$ cat config.mk
export PLATFORM = asap7
export DESIGN_NAME = cpu_run_ctrl_flat
export DESIGN_NICKNAME = d
export VERILOG_FILES = /design/src/rtl/cpu_run_ctrl_if.sv /design/src/rtl/cpu_run_ctrl.sv /design/src/flat_wrapper.sv
export SDC_FILE = /design/constraint.sdc
export NUM_CORES = 1
export LEC_CHECK = 0
export BUFFER_PORTS_ARGS = -buffer_cell BUFx2_ASAP7_75t_R
export CAP_MARGIN = 20
export CORE_MARGIN = 1
export CORE_UTILIZATION = 35
export CORNER = TC
export DETAILED_ROUTE_END_ITERATION = 10
export PLACE_DENSITY = 0.61
export SETUP_SLACK_MARGIN = 30.0
export SLEW_MARGIN = 40
export SYNTH_ARGS = -nofsm -noshare
export SYNTH_HDL_FRONTEND = slang
export SYNTH_SLANG_ARGS = --single-unit
$ cat constraint.sdc
# times in ps, capacitances in fF
create_clock -name clk -period 320 [get_ports clk]
set_clock_uncertainty 20 [all_clocks]
set_input_delay 64 -clock clk [delete_from_list [all_inputs] [get_ports clk]]
set_output_delay 64 -clock clk [all_outputs]
set_load 1 [all_outputs]
$ cat src/rtl/cpu_run_ctrl_if.sv
// Run-control bus between cpu_run_ctrl and its environment.
// The instret counter output exists only when RUN_CTRL_INSTRET_EN is defined.
interface cpu_run_ctrl_if #(
  parameter int PC_W  = 32,
  parameter int CNT_W = 32
);
  logic             restart;
  logic             commit_vld;
  logic [PC_W-1:0]  commit_pc;
  logic             cpu_reset;
  logic             running;
  logic             done;
  logic             timeout;
  logic [CNT_W-1:0] cycles;
`ifdef RUN_CTRL_INSTRET_EN
  logic [CNT_W-1:0] instret;
`endif

  // Controller side: consumes commits and restart, produces run status.
  modport master (
    input  restart, commit_vld, commit_pc,
    output cpu_reset, running, done, timeout, cycles
`ifdef RUN_CTRL_INSTRET_EN
    , output instret
`endif
  );

  // Environment side: CPU/test harness that observes the status.
  modport slave (
    output restart, commit_vld, commit_pc,
    input  cpu_reset, running, done, timeout, cycles
`ifdef RUN_CTRL_INSTRET_EN
    , input instret
`endif
  );
endinterface

$ cat src/rtl/cpu_run_ctrl.sv
// CPU run controller: holds the CPU in reset for RST_CYCLES, lets it run,
// and stops it either when the same PC retires HALT_REPEAT times in a row
// (halt loop) or when MAX_CYCLES run cycles have elapsed.
// Optional feature macro: RUN_CTRL_INSTRET_EN adds a retired-instruction
// counter on the interface.
module cpu_run_ctrl #(
  parameter int PC_W        = 32,
  parameter int CNT_W       = 32,
  parameter int RST_CYCLES  = 4,
  parameter int MAX_CYCLES  = 100000,
  parameter int HALT_REPEAT = 3
) (
  input logic              clk,
  input logic              reset,
  cpu_run_ctrl_if.master   bus
);

  localparam int REP_W = $clog2(HALT_REPEAT + 1);

  localparam logic [7:0]       HOLD_LAST = 8'(RST_CYCLES - 1);
  localparam logic [REP_W-1:0] REP_LAST  = REP_W'(HALT_REPEAT - 1);
  localparam logic [CNT_W-1:0] CYC_LAST  = CNT_W'(MAX_CYCLES - 1);

  typedef enum logic [1:0] {
    HOLD = 2'd0,
    RUN  = 2'd1,
    DONE = 2'd2,
    TOUT = 2'd3
  } state_t;

  state_t           state;
  logic [7:0]       hold_cnt;
  logic [REP_W-1:0] rep_cnt;
  logic             last_vld;
  logic [PC_W-1:0]  last_pc;
  logic [CNT_W-1:0] cycles_q;
  logic             cpu_reset_q;
  logic             running_q;
  logic             done_q;
  logic             timeout_q;

  logic same_pc;
  logic halt_hit;

  // A commit repeats the previous PC only once a previous PC has been seen
  // in this run; the commit that completes HALT_REPEAT in a row halts.
  assign same_pc  = bus.commit_vld && last_vld && (bus.commit_pc == last_pc);
  assign halt_hit = same_pc && (rep_cnt == REP_LAST);

  // Run-control FSM with registered status outputs and counters.
  always_ff @(posedge clk or negedge reset) begin
    if (!reset) begin
      state       <= HOLD;
      hold_cnt    <= '0;
      rep_cnt     <= '0;
      last_vld    <= 1'b0;
      cycles_q    <= '0;
      cpu_reset_q <= 1'b1;
      running_q   <= 1'b0;
      done_q      <= 1'b0;
      timeout_q   <= 1'b0;
    end else begin
      case (state)
        HOLD: begin
          if (hold_cnt == HOLD_LAST) begin
            state       <= RUN;
            hold_cnt    <= '0;
            cpu_reset_q <= 1'b0;
            running_q   <= 1'b1;
          end else begin
            hold_cnt <= hold_cnt + 8'd1;
          end
        end
        RUN: begin
          cycles_q <= cycles_q + 1'b1;
          if (bus.commit_vld) begin
            last_vld <= 1'b1;
            if (same_pc) rep_cnt <= rep_cnt + 1'b1;
            else         rep_cnt <= REP_W'(1);
          end
          // Halt takes priority over a timeout landing on the same edge.
          if (halt_hit) begin
            state     <= DONE;
            running_q <= 1'b0;
            done_q    <= 1'b1;
          end else if (cycles_q == CYC_LAST) begin
            state     <= TOUT;
            running_q <= 1'b0;
            timeout_q <= 1'b1;
          end
        end
        DONE, TOUT: begin
          if (bus.restart) begin
            state       <= HOLD;
            hold_cnt    <= '0;
            rep_cnt     <= '0;
            last_vld    <= 1'b0;
            cycles_q    <= '0;
            cpu_reset_q <= 1'b1;
            done_q      <= 1'b0;
            timeout_q   <= 1'b0;
          end
        end
        default: state <= HOLD;
      endcase
    end
  end

  // Last committed PC; qualified by last_vld, so it needs no reset.
  always_ff @(posedge clk) begin
    if (state == RUN && bus.commit_vld && !same_pc) last_pc <= bus.commit_pc;
  end

`ifdef RUN_CTRL_INSTRET_EN
  logic [CNT_W-1:0] instret_q;

  // Retired-instruction counter: counts RUN commits, cleared by restart.
  always_ff @(posedge clk or negedge reset) begin
    if (!reset) begin
      instret_q <= '0;
    end else if (state == RUN && bus.commit_vld) begin
      instret_q <= instret_q + 1'b1;
    end else if ((state == DONE || state == TOUT) && bus.restart) begin
      instret_q <= '0;
    end
  end

  assign bus.instret = instret_q;
`endif

  assign bus.cpu_reset = cpu_reset_q;
  assign bus.running   = running_q;
  assign bus.done      = done_q;
  assign bus.timeout   = timeout_q;
  assign bus.cycles    = cycles_q;

endmodule

$ cat src/flat_wrapper.sv
// flat-port wrapper written by rule: the top's interface ports become plain ports
module cpu_run_ctrl_flat 
#(
  parameter int PC_W        = 32,
  parameter int CNT_W       = 32,
  parameter int RST_CYCLES  = 4,
  parameter int MAX_CYCLES  = 100000,
  parameter int HALT_REPEAT = 3
)
  (clk, reset, bus_restart, bus_commit_vld, bus_commit_pc, bus_cpu_reset, bus_running, bus_done, bus_timeout, bus_cycles);
  cpu_run_ctrl_if #(.PC_W(PC_W), .CNT_W(CNT_W)) bus_i ();
  input logic clk;
  input logic reset;
  input wire logic [$bits(bus_i.restart)-1:0] bus_restart;
  input wire logic [$bits(bus_i.commit_vld)-1:0] bus_commit_vld;
  input wire logic [$bits(bus_i.commit_pc)-1:0] bus_commit_pc;
  output wire logic [$bits(bus_i.cpu_reset)-1:0] bus_cpu_reset;
  output wire logic [$bits(bus_i.running)-1:0] bus_running;
  output wire logic [$bits(bus_i.done)-1:0] bus_done;
  output wire logic [$bits(bus_i.timeout)-1:0] bus_timeout;
  output wire logic [$bits(bus_i.cycles)-1:0] bus_cycles;
  assign bus_i.restart = bus_restart;
  assign bus_i.commit_vld = bus_commit_vld;
  assign bus_i.commit_pc = bus_commit_pc;
  assign bus_cpu_reset = bus_i.cpu_reset;
  assign bus_running = bus_i.running;
  assign bus_done = bus_i.done;
  assign bus_timeout = bus_i.timeout;
  assign bus_cycles = bus_i.cycles;
  cpu_run_ctrl #(.PC_W(PC_W), .CNT_W(CNT_W), .RST_CYCLES(RST_CYCLES), .MAX_CYCLES(MAX_CYCLES), .HALT_REPEAT(HALT_REPEAT)) u_core (.clk(clk), .reset(reset), .bus(bus_i));
endmodule
# [Yosys cells after proc, flatten, opt, wreduce, memory -nomap -nowiden]
# Cells that the tools add are included.
[word_totals] input_bits=36 reg_bits=81
[op_classes] eq_ne=14 add_sub_neg=3 n_reduce_logical=19 n_mux=28
[ops] operator="32-bit case mux with 2 select lines" count=1
[ops] operator="32-bit by 1-bit adder with 32-bit output, second input constant" count=1
[ops] operator="32-bit by 17-bit == test with 1-bit output, second input constant" count=1
[ops] operator="32-bit == test" count=1
[ops] operator="32-bit two-way mux" count=1
[ops] operator="8-bit two-way mux" count=2
[ops] operator="8-bit case mux with 2 select lines" count=1
[ops] operator="3-bit AND reduction" count=5
[ops] operator="2-bit two-way mux" count=6
[ops] operator="1-bit two-way mux" count=10
[ops] operator="1-bit case mux with 2 select lines" count=5
[ops] operator="8-bit by 1-bit adder with 8-bit output, second input constant" count=1
[ops] operator="8-bit by 2-bit == test with 1-bit output, second input constant" count=1
[ops] operator="2-bit == test, second input constant" count=3
[ops] operator="2-bit by 1-bit inequality test with 1-bit output, second input constant" count=3
[ops] operator="2-bit inequality test, second input constant" count=3
[ops] operator="2-bit case mux with 3 select lines" count=1
[ops] operator="2-bit nonzero test" count=3
[ops] operator="1-bit logical AND" count=5
[ops] operator="2-bit case mux with 2 select lines" count=1
[ops] operator="2-bit AND reduction" count=2
[ops] operator="4-bit AND reduction" count=1
[ops] operator="3-bit by 1-bit inequality test with 1-bit output, second input constant" count=1
[ops] operator="2-bit by 1-bit adder with 2-bit output, second input constant" count=1
[ops] operator="4 further kinds" count=4

# [Depth between registers and ports, before layout]
# Gate-level depths: netlist of run 1.
[depth] depth_word=5 depth_mapped=8 depth_no_buf=6

# [Worst setup path before layout of run 1]
# OpenSTA, ideal clock, no wires.
[synth_timing] path_kind="register -> register" start="register u_core.cycles_q[2] (netlist: u_core.bus.cycles[2])" end="register u_core.cycles_q[31] (netlist: u_core.bus.cycles[31])" n_path_buf=0 setup_slack_ps=-34.6 t_required_ps=291.5 stages_incl_launch_ff=7 period_less_slack_ps=354.6 setup_ps=8.5 arrival_ps=326.1 cell_sequence="DFFASRHQNx1 -> OR5x1 -> OR4x2 -> OR2x2 -> OR4x1 -> OA211x2 -> AO21x2"
[synth_via] elab_chain_cells=2
[synth_rtl] item="start: declaration" line="cpu_run_ctrl.sv:36" text="logic [CNT_W-1:0] cycles_q;"
[synth_rtl] item="start signal: assignment" line="cpu_run_ctrl.sv:75" text="cycles_q <= cycles_q + 1'b1;"
[synth_rtl] item="32-bit by 1-bit adder with 32-bit output" line="cpu_run_ctrl.sv:75"
[synth_rtl] item="32-bit case mux with 2 select lines" line="cpu_run_ctrl.sv:63" text="case (state)"
# Every way passes these cells.
# A chain may end at the register's enable or synchronous reset.

# [Worst setup path in the final report of run 1]
[layout_timing] start="register u_core.last_pc[5]" end="register u_core.timeout_q (netlist: u_core.bus.timeout)"
[layout_via] elab_chain_cells=5
[layout_rtl] item="start: declaration" line="cpu_run_ctrl.sv:35" text="logic [PC_W-1:0] last_pc;"
[layout_rtl] item="start signal: assignment" line="cpu_run_ctrl.sv:111" text="if (state == RUN && bus.commit_vld && !same_pc) last_pc <= bus.commit_pc;"
[layout_rtl] item="32-bit == test" line="cpu_run_ctrl.sv:47" text="assign same_pc = bus.commit_vld && last_vld && (bus.commit_pc == last_pc);"
[layout_rtl] item="1-bit logical AND" line="cpu_run_ctrl.sv:47"
[layout_rtl] item="1-bit logical AND" line="cpu_run_ctrl.sv:48" text="assign halt_hit = same_pc && (rep_cnt == REP_LAST);"
[layout_rtl] item="2-bit inequality test (no source line)"
[layout_rtl] item="4-bit AND reduction (no source line)"
[layout_rtl] item="end signal: assignment" line="cpu_run_ctrl.sv:61" text="timeout_q <= 1'b0;"
[layout_rtl] item="end signal: assignment" line="cpu_run_ctrl.sv:89" text="timeout_q <= 1'b1;"
[layout_rtl] item="end signal: assignment" line="cpu_run_ctrl.sv:101" text="timeout_q <= 1'b0;"
[layout_rtl] item="end: declaration" line="cpu_run_ctrl.sv:40" text="logic timeout_q;"
# Every way passes these cells.

==> impl_metrics.json, run 1 <==
{
  "status": "finished, violations left",
  "violations": "negative setup slack",
  "maxCapViolations": 0,
  "min_period_ps": 342,
  "die_w_um": 15.5,
  "startpoint_type": "flop",
  "fin_util_pct": 47.2,
  "core_area_um2": 179,
  "arrival_ps": 383,
  "ys_warn_count": 1,
  "r2r_start": "u_core.last_pc[5]",
  "cts_tree": "built",
  "io_buffers": 71,
  "cts_max_path_buffers": 2,
  "postRouteAntennaNets": 0,
  "dp.final_hpwl_um": 1060,
  "syn_area_per_cell_um2": 0.132,
  "grt_overflow": 0,
  "clock.fmax_mhz": 2920,
  "r2r_cells": 8,
  "grt_pass1_vias": 4845,
  "relSlewSlack_pct": 51.9,
  "netlist_area_um2": 64.1,
  "vias_per_cell": 6.44,
  "path_max_fanout": 6,
  "tightest_slew_ps": 154,
  "numClockSinks": 81,
  "layout-drive-gt1-share_pct": 37.0,
  "area_growth_syn_to_layout_pct": 31.5,
  "syn_inst": 487,
  "rows": 49,
  "wl_m2_um": 588,
  "register_area_um2": 27.9,
  "hp-start": "bus_restart",
  "r2r_end": "u_core.bus.timeout",
  "wl_m3_um": 670,
  "path_clk_slew_ps": 27,
  "wl_per_cell_um": 1.80,
  "vias": 5091,
  "leakagePower_nw": 80.0,
  "pin_count": 72,
  "finalSetupTns_ps": -620,
  "synth-seq-cells": 81,
  "grt_first_pass_wirelength_um": 2290,
  "rsz0062_at_grt": "true",
  "cp-end-kind": "flop",
  "drv_slew": 0,
  "synth_cell_types": 36,
  "finalHoldViolations": 0,
  "grt_start_max_net_pins": 32,
  "worstPathRequired_ps": 361,
  "final_cells": 790,
  "die_area_um2": 241,
  "clk_latency_ps": 66,
  "clockRootBuffer": "BUFx4",
  "drc": 0,
  "fin_crit_sh_pct": 107,
  "m4_length_um": 114,
  "r2r_slack_ps": -22,
  "finalSetupViolCount": 51,
  "multi_input_area_um2": 31.3,
  "holdPathStages": 3,
  "gp_congestion": 0.570,
  "critPathKind": "flop to flop",
  "ys.flop_type": "DFFASRHQNx1",
  "placed_cells": 755,
  "hold_path_class": "primary input to flop",
  "n_antenna_cell": 0,
  "first_pass_iters": 4,
  "cts_buffers": 9,
  "synth_seq_area_share_pct": 43.6,
  "initial_core_util_pct": 35.9,
  "holdPathEnd": "u_core.state[0]",
  "wirelength_um": 1420,
  "synthArstFlopShare_pct": 60.5,
  "p_per_area_nw_per_um2": 6790,
  "die_h_um": 15.5,
  "peakVddDrop_mv": 2.71,
  "drtIter0Drc": 138,
  "h-tree-depth": 3,
  "pre_cts_ws_ps": -36.7,
  "fin_nets": 723,
  "n_fill_cell": 949,
  "track_usage_pct": 7.20,
  "fin_ws_ps": -22.4
}
power by group:
| group | switching [mW] | leakage, nW | internal, mW |
|---|---|---|---|
| clock | 0.115 | 2.97 | 0.120 |
| sequential | 0.00806 | 15.5 | 0.246 |
| combinational | 0.0365 | 61.6 | 0.0464 |
registers in the layout (all words and copies together), names as in the netlist:
register and count:
u_core.last_vld 1, u_core.hold_cnt 8, u_core.bus.cpu_reset 1, u_core.state 2
u_core.bus.cycles 32, u_core.last_pc 32, u_core.bus.done 1, u_core.rep_cnt 2
u_core.bus.running 1, u_core.bus.timeout 1
final cells by class:
type | count | share of cell area (%)
clock buffer | 11 | 2.13
clock inverter | 5 | 0.485
inverter | 88 | 4.64
multi-input combinational | 301 | 37.2
sequential | 81 | 33.1
tap | 98 | 3.39
tie | 49 | 2.55
timing repair buffer | 157 | 16.4
timing repair:
| item | in CTS | in global routing |
|---|---|---|
| hold endpoints to repair | 5 | 0 |
| setup endpoints to repair | 64 | 64 |
| pin swaps | 34 | 28 |
| setup buffers | 8 | 5 |
| hold buffers | 1 | 0 |
| resized for setup | 14 | 17 |
| gates cloned | 3 | 2 |
how the worst max path moves through the flow:
stage | depth (start not counted) | end | from | slack [ps]
2_1_floorplan | 6 | u_core.bus.cycles[31] | u_core.bus.cycles[2] | -30
3_3_place_gp | 8 | u_core.bus.timeout | bus_commit_pc[5] | -34
3_5_place_dp | 8 | u_core.bus.timeout | bus_commit_pc[5] | -37
4_1_cts | 6 | u_core.bus.cycles[31] | u_core.bus.cycles[4] | -18
5_1_grt | 6 | u_core.bus.cycles[30] | u_core.bus.cycles[4] | -26
6_report | 8 | u_core.bus.timeout | u_core.last_pc[5] | -22
cell usage in the layout, fill, tap and decap left out, types with 6 or more instances in the layout:
master       synthesis  layout
INVx1               88      84
BUFx2               15      72
BUFx3                1      69
AND3x1              55      55
AO21x1              54      54
DFFASRHQNx1         49      49
TIEHIx1              1      49
DFFHQNx1            32      32
OR3x1               28      28
AND2x2              19      19
XOR2x2              18      18
NAND2x1             16      15
OR4x1               16      15
BUFx6f               0      14
XNOR2x2             13      13
NOR2x1              11      11
OA21x2              10      10
AND4x1              10       9
BUFx4                0       9
OAI21x1              8       8
OR2x2                6       6
synth_stat cells (all sizes together), types with 11 or more instances:
master | instances | area share (%)
NAND2 | 17 | 2.4
DFFHQN | 32 | 15
BUF | 16 | 1.8
OR3 | 28 | 3.8
XNOR2 | 14 | 3.5
DFFASRHQN | 49 | 29
AND2 | 19 | 2.6
AO21 | 55 | 7.5
NOR2 | 11 | 1.5
OR4 | 17 | 2.7
AND3 | 55 | 7.5
INV | 88 | 6.0
XOR2 | 18 | 4.5
worst max-delay path, cell delays in order (launching register included):
cell and delay [ps]:
DFFHQNx1 61, XNOR2x2 38, OR4x1 43, OR3x1 32, OR4x2 48, BUFx6f 27, BUFx12f 20, OA21x2 23
OA21x2 23
per-layer routing:
metal	part of all wire, %	global-route usage (%)
M7	0	0
M6	0	0
M2	41	16.9
M4	8.0	2.17
M5	3.3	2.25
M3	47	13.9
kinds of logic (layout without fill, tap and decap cells):
logic type / after synthesis / count (layout) / share of synthesized area [%]
DFF: 81 / 81 / 43.6
other: 1 / 49 / 0.0683
AOI/OAI and AO/OA: 93 / 93 / 14.9
xor gates and xnor gates: 32 / 32 / 8.03
and+or+nand+nor: 176 / 176 / 25.6
buffers and inverters: 104 / 261 / 7.85
metrics by stage:
step | hold WS [ps] | power [mW] | instance area, um^2
6_report | 4.05 | 0.572 | 84.2
5_1_grt | 0.511 | 0.589 | 84.2
4_1_cts | 2.34 | 0.573 | 82.9
3_5_place_dp | 37.2 | 0.343 | 79.3
3_3_place_gp | 37.1 | 0.342 | 79.3
2_1_floorplan | 17.3 | 0.317 | 66.8
Note: power is estimated with default switching activity, not from simulation.
==> run 2, diff against run 1 <==
--- a/config.mk
+++ b/config.mk
@@ -5,13 +5,14 @@
 export SDC_FILE = /design/constraint.sdc
 export NUM_CORES = 1
 export LEC_CHECK = 0
+export ABC_AREA = 1
 export BUFFER_PORTS_ARGS = -buffer_cell BUFx2_ASAP7_75t_R
 export CAP_MARGIN = 20
 export CORE_MARGIN = 1
 export CORE_UTILIZATION = 35
 export CORNER = TC
 export DETAILED_ROUTE_END_ITERATION = 10
-export PLACE_DENSITY = 0.61
+export PLACE_DENSITY = 0.59
 export SETUP_SLACK_MARGIN = 30.0
 export SLEW_MARGIN = 40
 export SYNTH_ARGS = -nofsm -noshare
==> constraint.sdc (replaced) <==
# times in ps, capacitances in fF
create_clock -name clk -period 350 [get_ports clk]
set_clock_uncertainty 20 [all_clocks]
set_input_delay 70 -clock clk [delete_from_list [all_inputs] [get_ports clk]]
set_output_delay 70 -clock clk [all_outputs]
set_load 1 [all_outputs]
==> run 2 against run 1 <==
Effect of this change:
- the run now ends clean
- sequential share of layout area down 1.3 points
- combinational power rose to 8.0 times the previous value
- sequential cell count unchanged
- critical path depth up 3
- synthesized area up 9.6%
- power up 130%
- synthesized cell count up 5.7%
- critical endpoint is now u_core.last_pc[0]
==> impl_metrics.json, run 2 <==
{
  "status": "completed",
  "drc": 0,
  "cts_buffers": 9,
  "finalSetupTns_ps": 0,
  "register_area_um2": 27.9,
  "grtUsagem4_pct": 2.33,
  "hold_path_class": "primary input to async pin",
  "path_clk_slew_ps": 26,
  "fin_area_um2": 87.6,
  "grt_pass1_vias": 4679,
  "r2r_start": "u_core.last_pc[31]",
  "io_buffers": 71,
  "fin_ws_ps": 29.2,
  "post-synth-top-count-cell": "NAND2x1",
  "layout_common_cells": "BUFx2, INVx1, NAND2x1, DFFASRHQNx1, TIEHIx1",
  "finalSetupViolCount": 0,
  "die_area_um2": 261,
  "worstPathRequired_ps": 384,
  "holdWs_ps": 1.66,
  "drv_slew": 0,
  "critPathKind": "flop to flop",
  "synth_cell_types": 38,
  "rsz0062_at_grt": "true",
  "h-tree-depth": 3,
  "finalHoldViolations": 0,
  "wirelength_um": 1390,
  "p_clk_share_pct": 14.1,
  "die_h_um": 16.2,
  "r2r_cells": 11,
  "synth_common_cells": "NAND2x1, INVx1, DFFASRHQNx1, NOR2x1, OA21x2",
  "arrival_ps": 355,
  "busiest_layer": "M2",
  "combPwrFrac_pct": 51.2,
  "r2r_end": "u_core.last_pc[0]",
  "p_sw_uw": 501,
  "peakVddDrop_mv": 4.17,
  "grt_overflow": 0,
  "n_fill_cell": 1065,
  "r2r_slack_ps": 29,
  "multi_input_area_um2": 38.7,
  "fin_crit_sh_pct": 91.6,
  "ys_warn_count": 1,
  "vias": 4937,
  "vias_per_cell": 6.22,
  "gp_congestion": 0.558,
  "place_area_um2": 81.3,
  "tightest_slew_ps": 70.4,
  "synthArstFlopShare_pct": 60.5,
  "yosys.area.top_type": "DFFASRHQNx1",
  "layout_commonest_cell": "BUFx2",
  "yosysTopAreaCellShare_pct": 26.4,
  "fin_util_pct": 44.3,
  "maxCapViolations": 0,
  "synth-seq-cells": 81,
  "path_max_fanout": 14,
  "clockRootBuffer": "BUFx4",
  "netlist_area_um2": 70.2,
  "min_period_ps": 321,
  "first_pass_iters": 3,
  "yosys.area_share.simple_pct": 31.4,
  "drtIter0Drc": 90,
  "grt_start_max_net_pins": 37,
  "syn_inst": 515,
  "track_usage_pct": 6.57,
  "n_antenna_cell": 0,
  "seqPwrFrac_pct": 34.8,
  "startpoint_type": "flop",
  "rows": 52,
  "clock.fmax_mhz": 3120,
  "core_area_um2": 198,
  "synth_comb_area_leader": "simple AND/OR/NAND/NOR gates",
  "cp-end-kind": "flop",
  "wl_per_cell_um": 1.75,
  "switching_share_pct": 38.7,
  "synth_compound_area_share_pct": 16.6,
  "cp-endpoint": "u_core.last_pc[0]",
  "synth-adder-area-share_pct": 0,
  "layout-drive-gt1-share_pct": 39.9,
  "numClockSinks": 81,
  "die_w_um": 16.2,
  "relSlewSlack_pct": 78.0,
  "synth-xor-area-share_pct": 5.48,
  "p_per_area_nw_per_um2": 14800,
  "leakagePower_nw": 70.4,
  "crit_path_top_delay_cell": "DFFHQNx1",
  "syn_area_per_cell_um2": 0.136,
  "fin_nets": 721,
  "cp_cell_sequence": "AND2x2 > NOR3x1 > NAND2x2 > NOR2x2 > NAND2x2 > NOR2x2 > NAND2x2 > NAND2x2 > BUFx12f > NAND2x1 > OA21x2",
  "grt_use_m2_pct": 14.8,
  "crit_path_frequent_cell": "NAND2x2",
  "internal_power_uw": 793,
  "slowest_delay_ps": 69,
  "synth_seq_area_share_pct": 39.7,
  "dp.final_hpwl_um": 1030,
  "grtUsagem3_pct": 13.2,
  "worstSetupStartpoint": "u_core.last_pc[31]",
  "pre_cts_ws_ps": 2.62,
  "initial_core_util_pct": 35.5,
  "cts_tree": "built",
  "grt_first_pass_wirelength_um": 2240,
  "yosys-top-cells-area": "DFFASRHQNx1, DFFHQNx1, NAND2x1",
  "pin_count": 72,
  "cts_max_path_buffers": 2,
  "area_growth_syn_to_layout_pct": 24.7,
  "postRouteAntennaNets": 0,
  "ys.flop_type": "DFFASRHQNx1",
  "clk_latency_ps": 66
}
[run 2: cell count changes after synthesis, sizes merged, moves of 8 or more]
cell / before / now
INV: 88 / 72
OA21: 10 / 41
XNOR2: 14 / 6
AND3: 55 / 22
OR3: 28 / 9
NAND3: 1 / 11
AOI21: 4 / 18
OR4: 17 / 3
NOR2: 11 / 50
AO21: 55 / 18
NAND2: 17 / 79
[run 2: power groups by stage]
stage,Clock [mW],Combinational (mW),Sequential (mW)
2_1_floorplan,0,0.505,0.458
3_3_place_gp,0,0.572,0.464
3_5_place_dp,0,0.579,0.466
4_1_cts,0.186,0.608,0.453
5_1_grt,0.195,0.694,0.457
6_report,0.182,0.662,0.450
[run 2: worst max-delay path: cells and delay by family (launching register included)]
family / cells / cell delay [ps]
buffers and inverters: 1 / 29
and+or+nand+nor: 9 / 161
AOI/OAI and AO/OA: 1 / 23
DFF: 1 / 69
[run 2: kinds of logic after synthesis]
kind of cell / after synthesis
buffers and inverters: 83
other: 1
xor gates and xnor gates: 24
AOI/OAI and AO/OA: 107
and+or+nand+nor: 219
DFF: 81
[run 2: timing repair]
action	CTS	global route
hold buffers	1	0
gates cloned	0	3
setup endpoints to repair	50	53
pin swaps	6	12
hold endpoints to repair	13	0
setup buffers	15	20
gates resized for setup	5	17
[run 2: per-layer routing]
metal  routed length, um  up-vias
M7                     0        -
M6                     0        0
M5                    37        0
M4                    95       41
M3                   701      200
M2                   555     2729
M1                     -     1967
[run 2: area by class of cell]
type	instances	area share (%)
Tap cell	104	3.46
Clock inverter	3	0.300
Timing Repair Buffer	122	12.2
Inverter	72	3.86
Sequential cell	81	31.9
Clock buffer	13	1.76
Multi-Input combinational cell	350	44.1
Tie cell	49	2.45
[run 2: per-stage QoR]
step | power (mW) | cells
after global placement | 1.04 | 739
final | 1.29 | 794
after floorplan | 0.963 | 563
after CTS | 1.25 | 771
after global routing | 1.35 | 794
after detailed placement | 1.04 | 739
[run 2: worst min path at each step]
stage	start	endpoint	slack, ps	cells after the start
detailed placement	u_core.bus.running	u_core.bus.running	38	1
global route	bus_commit_pc[13]	u_core.last_pc[13]	1	2
finish	reset	u_core.hold_cnt[3]	2	2
CTS	reset	u_core.hold_cnt[4]	2	2
global placement	u_core.bus.running	u_core.bus.running	38	1
floorplan	reset	u_core.bus.cpu_reset	23	0
==> run 3, diff against run 2 <==
==> constraint.sdc (replaced) <==
# times in ps, capacitances in fF
create_clock -name clk -period 350 [get_ports clk]
set_clock_uncertainty 20 [all_clocks]
set_input_delay 35 -clock clk [delete_from_list [all_inputs] [get_ports clk]]
set_output_delay 35 -clock clk [all_outputs]
set_load 1 [all_outputs]
==> run 3 against run 2 <==
Effect of this change:
- register-to-register slack worse by 5 ps
- worst setup slack worse by 5.4 ps
- first-iteration DRC count up 56%
- critical path depth down 1
- sequential cell count unchanged
- critical path type unchanged
- largest cell class unchanged
- largest power group unchanged
==> impl_metrics.json, run 3 (same netlist as run 2, synthesis figures left out) <==
{
  "status": "completed",
  "first_pass_iters": 3,
  "fin_crit_sh_pct": 93.2,
  "die_h_um": 16.2,
  "drtIter0Drc": 140,
  "top_layer_used": "M5",
  "worstPathRequired_ps": 377,
  "wl_m2_um": 572,
  "grt_first_pass_wirelength_um": 2400,
  "holdPathStages": 4,
  "h-tree-depth": 3,
  "io_buffers": 71,
  "leakagePower_nw": 78.3,
  "clockRootBuffer": "BUFx4",
  "layout_common_cells": "BUFx2, NAND2x1, INVx1, DFFASRHQNx1, TIEHIx1",
  "cts_max_path_buffers": 2,
  "finalSetupTns_ps": 0,
  "gp_congestion": 0.562,
  "m4_length_um": 85,
  "cts_tree": "built",
  "clk_latency_ps": 66,
  "drv_slew": 0,
  "wirelength_um": 1470,
  "tightest_slew_ps": 106,
  "grt_pass1_vias": 5264,
  "n_antenna_cell": 0,
  "r2r_cells": 10,
  "startpoint_type": "flop",
  "die_area_um2": 261,
  "p_per_area_nw_per_um2": 14300,
  "drc": 0,
  "postRouteAntennaNets": 0,
  "fin_nets": 800,
  "vias_per_cell": 6.07,
  "dp.final_hpwl_um": 1030,
  "finalPower_mw": 1.35,
  "wl_per_cell_um": 1.68,
  "rsz0062_at_grt": "true",
  "critPathKind": "flop to flop",
  "arrival_ps": 353,
  "peakVddDrop_mv": 3.32,
  "layout-drive-gt1-share_pct": 45.6,
  "finalSetupViolCount": 0,
  "grt_overflow": 0,
  "path_max_fanout": 7,
  "wl_m3_um": 764,
  "cp-end-kind": "flop",
  "grt_start_max_net_pins": 27,
  "worstSetupStartpoint": "u_core.bus.cycles[1]",
  "clock.fmax_mhz": 3070,
  "r2r_start": "u_core.bus.cycles[1]",
  "track_usage_pct": 6.91,
  "initial_core_util_pct": 35.5,
  "min_period_ps": 326,
  "r2r_slack_ps": 24,
  "finalHoldViolations": 0,
  "numClockSinks": 81,
  "die_w_um": 16.2,
  "maxCapViolations": 0,
  "cts_buffers": 9,
  "hp-start": "bus_restart",
  "path_clk_slew_ps": 28,
  "area_growth_syn_to_layout_pct": 34.4,
  "hold_path_class": "primary input to flop",
  "relSlewSlack_pct": 67.0,
  "rows": 52,
  "layout_commonest_cell": "BUFx2",
  "vias": 5303,
  "core_area_um2": 198,
  "pin_count": 72
}
-- run 3: cell count changes in the layout (fill, tap and decap cells not counted), moves of 2 or more --
cell     before  now
BUFx4f        0    6
BUFx3        39   43
NAND2x1      59   65
BUFx24        0    2
BUFx8         2    0
INVx3         5    3
BUFx2        73  141
NAND2x2      20   15
NOR2x1       40   37
NOR2x2       10   13
BUFx6f        6    9
-- run 3: path summary, 6_finish.rpt --
| check | end |
|---|---|
| max | u_core.bus.cycles[23] |
| max in group asynchronous | u_core.bus.cpu_reset |
| min in group asynchronous | u_core.bus.cycles[26] |
| max reg2reg | u_core.bus.cycles[23] |
| min | u_core.state[1] |
| min reg2reg | u_core.bus.running |
-- run 3: critical path, cell delays in order (launching register included) --
cell         delay (ps)
DFFASRHQNx1          71
INVx3                14
NAND2x2              14
OR3x2                22
NOR2x2               24
NAND3x2              38
NOR3x2               36
BUFx3                28
AOI21x1              13
NAND2x1              12
OAI21x1              12
-- run 3: what timing repair did --
item                                    in CTS  in global routing
resized for setup                           15                 21
setup buffers                               24                 16
hold buffers                                69                  1
pin swaps                                   13                 11
hold endpoints to repair                    60                  1
gates cloned                                 3                  4
endpoints found under the setup margin      46                 54
-- run 3: final cells by class --
| type | count | area [um^2] |
|---|---|---|
| fill | 1008 | 103 |
| multi-input combinational | 351 | 38.8 |
| sequential | 81 | 27.9 |
| timing repair buffer | 200 | 16.6 |
| inverter | 72 | 3.34 |
| tap | 104 | 3.03 |
| clock buffer | 14 | 2.23 |
| tie | 49 | 2.14 |
| clock inverter | 2 | 0.423 |
-- run 3: power breakdown --
group | total (mW) | internal [mW] | switching (mW) | leakage (nW)
Combinational | 0.671 | 0.348 | 0.323 | 60.3
Sequential | 0.448 | 0.366 | 0.0820 | 14.6
Clock | 0.234 | 0.129 | 0.105 | 3.36
Total | 1.35 | 0.843 | 0.510 | 78.3
-- run 3: per-stage QoR --
stage / util, % / worst slack [ps] / hold WS, ps / instance area, um^2 / cells
floorplan: - / 23.8 / -11.7 / 72.5 / 563
global placement: 40.7 / 17.8 / 35.8 / 80.5 / 740
detailed placement: 40.7 / 12.2 / 36.0 / 80.5 / 740
CTS: 46.2 / 23.2 / 0.261 / 91.4 / 852
global route: 47.7 / 11.7 / 0.314 / 94.4 / 873
finish: 47.7 / 23.8 / 3.08 / 94.4 / 873
-- run 3: routing by layer --
layer	global-route usage, %	up-vias
M4	2.06	51
M6	0	0
M2	14.9	2945
M7	0	-
M5	1.89	0
M3	14.7	182
M1	-	2125
